--- src/rtl/piso_pkg.sv ---
// Shared FSM state encoding for the parallel-in serial-out shifter.
// PARITY exists only when PISO_PARITY_EN is defined.
package piso_pkg;

    localparam logic [1:0] ST_IDLE   = 2'd0;
    localparam logic [1:0] ST_SHIFT  = 2'd1;
`ifdef PISO_PARITY_EN
    localparam logic [1:0] ST_PARITY = 2'd2;
`endif

    typedef enum logic [1:0] {
        IDLE   = ST_IDLE,
`ifdef PISO_PARITY_EN
        PARITY = ST_PARITY,
`endif
        SHIFT  = ST_SHIFT
    } state_t;

endpackage

--- src/rtl/piso_bit_counter.sv ---
// Bit-position counter for the shifter: cleared at word load, advanced per
// accepted data bit, flags the final position and wraps back to zero after it.
module piso_bit_counter #(
    parameter int WIDTH = 8,
    parameter int CNT_W = (WIDTH > 1) ? $clog2(WIDTH) : 1
) (
    input  logic             clk,
    input  logic             rst,
    input  logic             clr,
    input  logic             en,
    input  logic [CNT_W-1:0] last_val,
    output logic [CNT_W-1:0] count,
    output logic             is_last
);

    logic [CNT_W-1:0] count_q;
    logic [CNT_W-1:0] count_d;

    assign is_last = (count_q == last_val);
    assign count   = count_q;

    always_comb begin
        count_d = count_q;
        if (clr) begin
            count_d = '0;
        end else if (en) begin
            count_d = is_last ? '0 : count_q + CNT_W'(1);
        end
    end

    always_ff @(posedge clk) begin
        if (!rst) begin
            count_q <= '0;
        end else begin
            count_q <= count_d;
        end
    end

endmodule

--- src/rtl/piso_shifter.sv ---
// Parallel-in serial-out shifter with valid/ready on both sides and a done pulse.
// Optional trailing even-parity bit when PISO_PARITY_EN is defined.
module piso_shifter
    import piso_pkg::*;
#(
    parameter int WIDTH     = 8,
    parameter int MSB_FIRST = 1
) (
    input  logic             clk,
    input  logic             rst,
    input  logic [WIDTH-1:0] din,
    input  logic             din_valid,
    output logic             din_ready,
    output logic             dout,
    output logic             dout_valid,
    input  logic             dout_ready,
    output logic             busy,
    output logic             done
);

    localparam int              CNT_W    = (WIDTH > 1) ? $clog2(WIDTH) : 1;
    localparam logic [CNT_W-1:0] LAST_BIT = CNT_W'(WIDTH - 1);

    state_t           state_q;
    logic [WIDTH-1:0] sr_q;
    logic [WIDTH-1:0] sr_d;
    logic             done_q;
    logic             accept;
    logic             bit_xfer;
    logic             is_last;
    logic [CNT_W-1:0] bit_cnt_unused;
`ifdef PISO_PARITY_EN
    logic             par_q;
`endif

    assign accept   = din_valid && din_ready;
    assign bit_xfer = (state_q == SHIFT) && dout_ready;

    piso_bit_counter #(
        .WIDTH (WIDTH),
        .CNT_W (CNT_W)
    ) u_bit_counter (
        .clk      (clk),
        .rst      (rst),
        .clr      (accept),
        .en       (bit_xfer),
        .last_val (LAST_BIT),
        .count    (bit_cnt_unused),
        .is_last  (is_last)
    );

    // Shift toward the output end, zero-filling the vacated position.
    always_comb begin
        if (MSB_FIRST != 0) begin
            sr_d = {sr_q[WIDTH-2:0], 1'b0};
        end else begin
            sr_d = {1'b0, sr_q[WIDTH-1:1]};
        end
    end

    always_comb begin
        dout = 1'b0;
        case (state_q)
            SHIFT:   dout = (MSB_FIRST != 0) ? sr_q[WIDTH-1] : sr_q[0];
`ifdef PISO_PARITY_EN
            PARITY:  dout = par_q;
`endif
            default: dout = 1'b0;
        endcase
    end

    assign dout_valid = (state_q != IDLE);
    assign busy       = (state_q != IDLE);
    assign din_ready  = rst && (state_q == IDLE);
    assign done       = done_q;

    always_ff @(posedge clk) begin
        if (!rst) begin
            state_q <= IDLE;
            sr_q    <= '0;
            done_q  <= 1'b0;
`ifdef PISO_PARITY_EN
            par_q   <= 1'b0;
`endif
        end else begin
            done_q <= 1'b0;
            case (state_q)
                IDLE: begin
                    if (din_valid) begin
                        sr_q    <= din;
                        state_q <= SHIFT;
`ifdef PISO_PARITY_EN
                        par_q   <= ^din;
`endif
                    end
                end
                SHIFT: begin
                    if (dout_ready) begin
                        sr_q <= sr_d;
                        if (is_last) begin
`ifdef PISO_PARITY_EN
                            state_q <= PARITY;
`else
                            state_q <= IDLE;
                            done_q  <= 1'b1;
`endif
                        end
                    end
                end
`ifdef PISO_PARITY_EN
                PARITY: begin
                    if (dout_ready) begin
                        state_q <= IDLE;
                        done_q  <= 1'b1;
                        par_q   <= 1'b0;
                    end
                end
`endif
                default: state_q <= IDLE;
            endcase
        end
    end

endmodule

--- config.mk ---
export PLATFORM = asap7
export DESIGN_NAME = piso_shifter
export DESIGN_NICKNAME = d
export VERILOG_FILES = /design/src/rtl/piso_pkg.sv /design/src/rtl/piso_bit_counter.sv /design/src/rtl/piso_shifter.sv
export SDC_FILE = /design/constraint.sdc
export NUM_CORES = 1
export LEC_CHECK = 0
export BUFFER_PORTS_ARGS = -buffer_cell BUFx4_ASAP7_75t_R
export CORE_ASPECT_RATIO = 1.25
export CORE_MARGIN = 2
export CORE_UTILIZATION = 35
export CORNER = WC
export DETAILED_ROUTE_END_ITERATION = 6
export GPL_TIMING_DRIVEN = 0
export MAX_ROUTING_LAYER = M5
export PLACE_DENSITY_LB_ADDON = 0.05
export SLEW_MARGIN = 15
export SYNTH_ARGS = -nofsm -noshare
export SYNTH_HDL_FRONTEND = slang
export SYNTH_SLANG_ARGS = --single-unit
--- constraint.sdc ---
# times in ps, capacitances in fF
create_clock -name clk -period 320 [get_ports clk]
set_input_delay 48 -clock clk [delete_from_list [all_inputs] [get_ports clk]]
set_output_delay 48 -clock clk [all_outputs]
set_load 2 [all_outputs]
==> results of run 1 <==
[state kept, by name (all words and copies together), names as in the netlist]
name	flops
done	1
sr_q	8
state_q	1
u_bit_counter.count	3
[layer usage]
| metal | global-route usage (%) | wire [um] | share of wire (%) |
|---|---|---|---|
| M2 | 4.94 | 72 | 35 |
| M3 | 5.76 | 101 | 49 |
| M4 | 1.56 | 13 | 6.3 |
| M5 | 2.08 | 17 | 8.3 |
| M6 | - | 0 | 0 |
| M7 | - | 0 | 0 |
[repair_timing]
action | in CTS | in global routing
cloned | 0 | 1
gates resized for setup | 10 | 7
setup buffers | 4 | 2
setup endpoints to repair | 6 | 7
[stage by stage]
step | util (%) | TNS (ps) | setup slack [ps] | hold WS [ps]
2_1_floorplan | - | 0 | 4.31 | 62.1
3_3_place_gp | 46.9 | -14.5 | -7.35 | 103
3_5_place_dp | 46.9 | -15.1 | -7.69 | 102
4_1_cts | 50.2 | -1.14 | -1.14 | 28.8
5_1_grt | 51.2 | -16.5 | -6.30 | 47.3
6_report | 51.2 | 0 | 2.04 | 49.8
[layout by cell type, fill, tap and decap left out]
cell | Yosys | layout
NAND2x1 | 8 | 8
AOI211x1 | 1 | 1
BUFx2 | 7 | 10
BUFx3 | 1 | 4
INVx1 | 7 | 7
XNOR2x2 | 1 | 1
OAI21x1 | 1 | 1
DFFHQNx1 | 13 | 13
OR3x1 | 2 | 2
BUFx4 | 0 | 14
BUFx6f | 4 | 8
AO21x1 | 6 | 6
NOR2x1 | 8 | 8
AND3x1 | 4 | 4
AND4x1 | 1 | 1
INVx4 | 0 | 1
NAND2x2 | 1 | 1
OA211x2 | 7 | 7
BUFx12f | 0 | 1
OA21x2 | 8 | 8
AND2x4 | 0 | 1
AND2x2 | 3 | 2
OR4x1 | 1 | 1
[final timing paths]
check | startpoint | to | slack, ps
max reg2reg | state_q[0] | sr_q[2] | 2
max | state_q[0] | sr_q[2] | 2
min | dout_ready | u_bit_counter.count[1] | 50
min reg2reg | u_bit_counter.count[2] | done | 105
[cell type report]
class                      instances  area (um2)
clock buffer                       4       0.292
buffer                            10        1.30
inverter                           8       0.394
multi-input combinational         52        5.21
fill                             178        13.9
sequential                        13        3.79
timing repair buffer              23        2.35
tap                               44        1.28
[power by group]
part           leakage, nW  switching [mW]  internal (mW)
registers             35.5         0.00194         0.0409
clock network         3.77          0.0122        0.00986
logic                  147         0.00979         0.0164
[logic make-up after synthesis]
logic type | after synthesis | synth area share (%)
xor+xnor | 1 | 1.53
compound gates | 23 | 23.4
flops | 13 | 36.2
simple gates | 28 | 24.2
buf+inv | 20 | 14.7
[worst reg2reg max path: stages, from the launching register on]
cell	delay (ps)
DFFHQNx1	85
BUFx6f	40
NAND2x2	21
OA21x2	45
BUFx3	35
NAND2x1	11
OA211x2	53
BUFx3	28
==> results.py, run 1 <==
metrics = {
    "cts": {
        "clock_insertion_delay_at_the_later_pin_of_the_skew_report_ps": 61,
        "clkSinkCount": 13,
        "cts_hold_buffers": 0,
        "cts.htree.levels": 1,
        "clkSlewWorstSetupHoldPaths_ps": 37,
        "cts_root_buffer": "BUFx2",
        "cts_tree": "done",
        "cts_bufs_inserted": 3,
        "clock_tree.buffer_depth": 2,
    },
    "layout": {
        "layout.cell_area.non_filler_um2": 14.6,
        "num-nets-final": 123,
        "drive_above_1_share_pct": 52.7,
        "final-instance-count-excl-fill": 154,
        "antenna_cells_inserted": 0,
        "layout-area-overhead-vs-synth_pct": 39.4,
    },
    "place": {
        "detailedPlacementHpwl_um": 157,
        "finalWeightedCongestion": 0.556,
        "dpl_cell_area_um2": 13.4,
        "numPlacedInstances": 145,
        "io_buffers": 16,
    },
    "critical_path": {
        "worst_r2r_path_depth": 7,
        "crit_arrival_ps": 379,
        "worst_path_dominant_cell_family": "buffers and inverters",
        "critical_path.slowest_cell": "DFFHQNx1",
        "critical_path_required_ps": 381,
        "timing.critical_path.from_type": "flop",
        "cp_common_cell": "BUFx3",
        "cp.buffers_inverters": 3,
        "critical_path_depth": 7,
        "critical_path.max_fanout": 6,
        "timing.setup.critical_path_class": "flop to flop",
        "path_cells": "BUFx6f -> NAND2x2 -> OA21x2 -> BUFx3 -> NAND2x1 -> OA211x2 -> BUFx3",
        "delay_contributed_by_the_slowest_stage_of_the_critical_path_ps": 85,
        "endpoint_kind": "flop",
    },
    "pwr": {
        "total_leakage_power_nw": 186,
        "irDropWorstVdd_mv": 2.60,
        "power_density_nw_per_um2": 6250,
        "report.power.total_mw": 0.0912,
    },
    "logic_synthesis": {
        "mappedNetlistArea_um2": 10.5,
        "yosys-top-cells-count": "DFFHQNx1, NAND2x1, NOR2x1, OA21x2",
        "instance_count_of_the_mapped_netlist": 85,
        "postSynthAreaPerCell_um2": 0.123,
        "number_of_storage_elements_in_the_synthesis_netlist": 13,
        "yosys_most_used_dff": "DFFHQNx1",
        "synthMostInstantiatedCell": "DFFHQNx1",
        "yosys.area.top_type": "DFFHQNx1",
        "synthDistinctLibCells": 20,
        "synth_top_cell_area_share_pct": 36.2,
        "postSynthNetCount": 97,
        "async_flop_share_pct": 0,
        "post_synth_main_area_contributors": "DFFHQNx1, OA211x2, OA21x2",
        "yosysWarningCount": 1,
        "ys_seq_area_share_pct": 36.2,
    },
    "floorplan": {
        "chipWidth_um": 8.90,
        "core_area_um2": 28.5,
        "dieArea_um2": 90.0,
        "die_height_um": 10.1,
        "floorplan.initialDensity_pct": 36.7,
        "placementRows": 22,
        "top_level_ports": 17,
    },
    "timing": {
        "tightestPinTransition_ps": 76.5,
        "timing.final.crit_period_ps": 318,
        "final.period_utilization_pct": 99.4,
        "rel_slew_slack_pct": 76.1,
        "achievable-frequency_mhz": 3150,
        "report.final.hold_viol_count": 0,
        "grt_setup_unrepaired": "true",
        "final-max-slew-violation-count": 0,
        "report.final.setup_viol": 0,
        "timing.clock.skew_ps": 4.25,
    },
    "hold_path": {
        "holdCritPathClass": "primary input to flop",
        "holdPathStages": 3,
    },
    "global_routing": {
        "first_pass_grt_wire_length_um": 324,
        "grt_pass1_vias": 785,
        "global_route.usage.total_pct": 3.79,
        "grt_start_max_net_pins": 11,
        "globalRoute.totalOverflow": 0,
    },
    "routing": {
        "route.detailed.wl_per_inst_um": 1.34,
        "drtAntennaViolNets": 0,
        "num_vias": 750,
        "postRouteWirelength_um": 206,
        "detailedRoute.firstPassIterationCount": 2,
        "via_per_inst": 4.87,
        "remaining_drc_errors": 0,
        "dr.first_iter.drc_count": 15,
    },
    "run": {
        "max-cap-violations": 0,
    },
    "outcome": {
        "outcome": "finished, final reports clean",
    },
}
No activity file was read; power rests on OpenSTA's default activity.
==> run 2: changes to the inputs <==
--- a/config.mk
+++ b/config.mk
@@ -5,12 +5,12 @@
 export SDC_FILE = /design/constraint.sdc
 export NUM_CORES = 1
 export LEC_CHECK = 0
-export BUFFER_PORTS_ARGS = -buffer_cell BUFx4_ASAP7_75t_R
 export CORE_ASPECT_RATIO = 1.25
 export CORE_MARGIN = 2
 export CORE_UTILIZATION = 35
 export CORNER = WC
 export DETAILED_ROUTE_END_ITERATION = 6
+export DONT_BUFFER_PORTS = 1
 export GPL_TIMING_DRIVEN = 0
 export MAX_ROUTING_LAYER = M5
 export PLACE_DENSITY_LB_ADDON = 0.05
==> results.py, run 2 (synthesized netlist as in run 1, its figures left out) <==
metrics = {
    "outcome": {
        "outcome": "finished, final reports clean",
    },
    "cts": {
        "clkSlewWorstSetupHoldPaths_ps": 39,
        "clkSinkCount": 13,
        "clock_insertion_delay_at_the_later_pin_of_the_skew_report_ps": 62,
        "cts.htree.levels": 1,
        "clock_tree.buffer_depth": 2,
        "cts_bufs_inserted": 3,
        "cts_tree": "done",
        "cts_root_buffer": "BUFx2",
    },
    "place": {
        "io_buffers": 0,
        "numPlacedInstances": 129,
        "placement.setup.worst_slack_ps": -8.13,
        "detailedPlacementHpwl_um": 158,
        "finalWeightedCongestion": 0.554,
        "dpl_cell_area_um2": 11.8,
    },
    "layout": {
        "layout.cell_area.non_filler_um2": 12.6,
        "largest-register": "sr_q",
        "final-instance-count-excl-fill": 138,
        "num-nets-final": 107,
        "total_area_of_sequential_cells_um2": 3.79,
        "drive_above_1_share_pct": 44.7,
        "layout_filler_cell_count": 171,
        "mostFrequentLayoutCell": "BUFx2",
        "largest_reg_flops": 8,
        "multiInputGateArea_um2": 5.15,
        "antenna_cells_inserted": 0,
        "layout.cells.most_common_list": "BUFx2, DFFHQNx1, NOR2x1, NAND2x1, OA21x2",
        "layout-area-overhead-vs-synth_pct": 19.9,
    },
    "critical_path": {
        "timing.critical_path.from_type": "flop",
        "endpoint_kind": "flop",
        "crit_arrival_ps": 373,
        "critical_path.max_fanout": 7,
        "critical_path_required_ps": 382,
        "timing.setup.critical_path_class": "flop to flop",
    },
    "timing": {
        "grt_setup_unrepaired": "false",
        "timing.final.crit_period_ps": 312,
        "achievable-frequency_mhz": 3210,
        "final.period_utilization_pct": 97.4,
        "report.final.hold_viol_count": 0,
        "report.final.setup_viol": 0,
        "rel_slew_slack_pct": 75.6,
        "finalSetupTns_ps": 0,
        "fin_ws_ps": 8.35,
        "tightestPinTransition_ps": 78.1,
        "timing.clock.skew_ps": 5.03,
        "final-max-slew-violation-count": 0,
    },
    "global_routing": {
        "first_pass_grt_wire_length_um": 326,
        "grt_start_max_net_pins": 11,
        "grt_pass1_vias": 726,
        "globalRoute.totalOverflow": 0,
        "global_route.usage.total_pct": 3.87,
    },
    "run": {
        "max-cap-violations": 0,
    },
    "routing": {
        "via_per_inst": 4.96,
        "detailedRoute.firstPassIterationCount": 2,
        "dr.first_iter.drc_count": 20,
        "remaining_drc_errors": 0,
        "routed-wl-m3_um": 90,
        "num_vias": 685,
        "drtAntennaViolNets": 0,
        "m4WireLength_um": 13,
        "routedLengthm2_um": 75,
        "route.detailed.wl_per_inst_um": 1.47,
        "postRouteWirelength_um": 203,
    },
    "pwr": {
        "irDropWorstVdd_mv": 2.66,
        "power_density_nw_per_um2": 6780,
        "total_leakage_power_nw": 143,
        "report.power.total_mw": 0.0852,
    },
    "floorplan": {
        "die_height_um": 10.1,
        "placementRows": 22,
        "floorplan.initialDensity_pct": 36.7,
        "dieArea_um2": 90.0,
        "chipWidth_um": 8.90,
        "core_area_um2": 28.5,
        "top_level_ports": 17,
    },
    "hold_path": {
        "holdCritPathClass": "primary input to flop",
    },
}
## run 2: cell type report
class | instances | share of cell area (%)
Multi-Input combinational cell | 52 | 41.0
Sequential cell | 13 | 30.2
Tap cell | 44 | 10.2
Buffer | 12 | 9.98
Timing Repair Buffer | 5 | 3.48
Inverter | 8 | 2.90
Clock buffer | 4 | 2.32
## run 2: what timing repair did
| action | CTS | global route |
|---|---|---|
| hold endpoints to repair | 2 | 0 |
| endpoints found under the setup margin | 7 | 3 |
| pin swaps | 0 | 1 |
| setup buffers | 1 | 2 |
| resized for setup | 2 | 1 |
| hold buffers | 1 | 0 |
| cloned | 0 | 1 |
## run 2: final timing paths
kind,endpoint,slack [ps],cells after the start,from
setup reg to reg,sr_q[2],8,7,state_q[0]
hold / removal,done,12,2,dout_ready
setup / recovery,sr_q[2],8,7,state_q[0]
hold reg to reg,done,106,2,u_bit_counter.count[2]
## run 2: stage by stage
step,util (%),hold slack [ps]
floorplan,-,62.1
global placement,41.2,65.1
detailed placement,41.2,65.1
CTS,43.2,10.3
global route,44.0,6.94
finish,44.0,11.8
## run 2: critical path, stage by stage, from the launching register on
cell      delay (ps)
DFFHQNx1          85
BUFx6f            38
NAND2x2           20
OA21x2            43
BUFx6f            31
NAND2x1           11
OA211x2           52
BUFx2             30
## run 2: where the power goes
group / switching (mW) / internal, mW / leakage (nW)
sequential: 0.00197 / 0.0408 / 35.5
clock: 0.0123 / 0.00986 / 3.77
combinational: 0.00845 / 0.0116 / 104
total: 0.0227 / 0.0623 / 143
## run 2: routing by layer
layer | vias up | GRT usage, % | part of all wire (%)
M1 | 293 | - | -
M6 | 0 | - | 0
M5 | 0 | 2.36 | 12
M3 | 25 | 5.21 | 44
M2 | 351 | 5.53 | 37
M4 | 16 | 1.69 | 6.4
M7 | - | - | 0
==> run 3: changes to the inputs <==
--- a/config.mk
+++ b/config.mk
@@ -6,7 +6,7 @@
 export NUM_CORES = 1
 export LEC_CHECK = 0
 export CORE_ASPECT_RATIO = 1.25
-export CORE_MARGIN = 2
+export CORE_MARGIN = 1
 export CORE_UTILIZATION = 35
 export CORNER = WC
 export DETAILED_ROUTE_END_ITERATION = 6
@@ -14,7 +14,6 @@
 export GPL_TIMING_DRIVEN = 0
 export MAX_ROUTING_LAYER = M5
 export PLACE_DENSITY_LB_ADDON = 0.05
-export SLEW_MARGIN = 15
 export SYNTH_ARGS = -nofsm -noshare
 export SYNTH_HDL_FRONTEND = slang
 export SYNTH_SLANG_ARGS = --single-unit
==> results.py, run 3 (synthesized netlist as in run 1, its figures left out) <==
metrics = {
    "global_routing": {
        "grt_start_max_net_pins": 11,
        "globalRoute.totalOverflow": 0,
        "global_route.usage.total_pct": 5.54,
        "first_pass_grt_wire_length_um": 303,
        "grt_pass1_vias": 717,
    },
    "cts": {
        "cts.htree.levels": 1,
        "clock_insertion_delay_at_the_later_pin_of_the_skew_report_ps": 61,
        "cts_tree": "done",
        "cts_bufs_inserted": 3,
        "clkSinkCount": 13,
        "clock_tree.buffer_depth": 2,
        "cts_root_buffer": "BUFx2",
        "clkSlewWorstSetupHoldPaths_ps": 38,
    },
    "critical_path": {
        "critical_path.max_fanout": 7,
        "endpoint_kind": "flop",
        "timing.setup.critical_path_class": "flop to flop",
        "timing.critical_path.from_type": "flop",
        "crit_arrival_ps": 373,
        "critical_path_required_ps": 380,
    },
    "hold_path": {
        "holdCritPathClass": "primary input to flop",
    },
    "pwr": {
        "total_leakage_power_nw": 141,
        "power.combinational.fraction_pct": 23.7,
        "power_switching_share_pct": 26.4,
        "power_density_nw_per_um2": 6740,
        "p_int_mw": 0.0623,
        "power.sequential.fraction_pct": 50.5,
        "irDropWorstVdd_mv": 2.61,
        "clock_power_share_pct": 25.9,
        "netSwitchingPower_mw": 0.0224,
    },
    "timing": {
        "final.period_utilization_pct": 97.6,
        "final-max-slew-violation-count": 0,
        "finalSetupTns_ps": 0,
        "tightestPinTransition_ps": 77.1,
        "rel_slew_slack_pct": 75.9,
        "report.final.setup_viol": 0,
        "achievable-frequency_mhz": 3200,
        "grt_setup_unrepaired": "true",
        "timing.clock.skew_ps": 4.47,
        "report.final.hold_viol_count": 0,
        "fin_ws_ps": 7.56,
        "timing.final.crit_period_ps": 312,
    },
    "floorplan": {
        "dieArea_um2": 56.0,
        "placementRows": 22,
        "floorplan.initialDensity_pct": 36.3,
        "top_level_ports": 17,
        "core_area_um2": 28.9,
        "die_height_um": 8.12,
        "chipWidth_um": 6.90,
    },
    "layout": {
        "layout-area-overhead-vs-synth_pct": 20.2,
        "largest-register": "sr_q",
        "end_of_flow_core_utilization_pct": 43.6,
        "drive_above_1_share_pct": 45.3,
        "layout.cells.most_common_list": "BUFx2, DFFHQNx1, NOR2x1, NAND2x1, OA21x2",
        "antenna_cells_inserted": 0,
        "largest_reg_flops": 8,
        "num-nets-final": 108,
        "mostFrequentLayoutCell": "BUFx2",
    },
    "routing": {
        "dr.first_iter.drc_count": 18,
        "route.detailed.wl_per_inst_um": 1.30,
        "remaining_drc_errors": 0,
        "postRouteWirelength_um": 181,
        "detailedRoute.firstPassIterationCount": 2,
        "via_per_inst": 4.99,
        "drtAntennaViolNets": 0,
        "num_vias": 694,
    },
    "place": {
        "io_buffers": 0,
        "detailedPlacementHpwl_um": 139,
        "placement.setup.worst_slack_ps": -8.72,
        "finalWeightedCongestion": 0.545,
    },
    "outcome": {
        "outcome": "finished, final reports clean",
    },
    "run": {
        "max-cap-violations": 0,
    },
}
==> run 3: cell type report <==
cell class              count  area [um2]
plain buffers              11        1.11
clock buffers               4       0.292
fillers                   170        16.3
inverters                   8       0.365
multi-input cells          52        5.15
flip-flops and latches     13        3.79
well taps                  44        1.28
repair buffers              7       0.612
==> run 3: final timing paths <==
check | startpoint | end | slack [ps] | depth (start not counted)
worst max-delay path | state_q[0] | sr_q[5] | 8 | 7
worst min-delay path | dout_ready | u_bit_counter.count[1] | 15 | 2
worst max register to register | state_q[0] | sr_q[5] | 8 | 7
worst min register to register | u_bit_counter.count[2] | done | 105 | 2
==> run 3: stage by stage <==
stage               std cells  area, um2  hold slack, ps  power [mW]
floorplan                  85       10.5            62.1      0.0609
global placement          129       11.8            64.3      0.0624
detailed placement        129       11.8            64.3      0.0625
finish                    139       12.6            14.9      0.0849
global route              139       12.6            10.9      0.0878
CTS                       136       12.3            13.4      0.0846
==> run 3: power by group through the flow <==
stage          Clock (mW)  Sequential [mW]  Combinational, mW
6_report           0.0219           0.0428             0.0201
5_1_grt            0.0237           0.0429             0.0212
4_1_cts            0.0224           0.0428             0.0193
3_5_place_dp            0           0.0443             0.0181
3_3_place_gp            0           0.0443             0.0181
2_1_floorplan           0           0.0441             0.0168
==> run 3: worst max-delay path: stages, from the launching register on <==
cell	delay [ps]
DFFHQNx1	86
BUFx6f	38
NAND2x2	16
OA21x2	44
BUFx6f	33
NAND2x1	11
OA211x2	54
BUFx6f	27
==> run 3: what timing repair did <==
action / CTS / global route
endpoints found under the hold margin: 2 / 0
endpoints found under the setup margin: 6 / 7
pin swaps: 0 / 2
hold buffers: 1 / 0
setup buffers: 2 / 3
gates cloned: 0 / 1
resized for setup: 2 / 4
==> run 3: metal layers <==
metal	up-vias	global-route usage (%)	wire (um)	share of wire (%)
M4	11	1.75	11	6.1
M7	-	-	0	0
M2	364	8.29	70	39
M6	0	-	0	0
M5	0	2.97	12	6.6
M1	295	-	-	-
M3	24	8.00	87	48
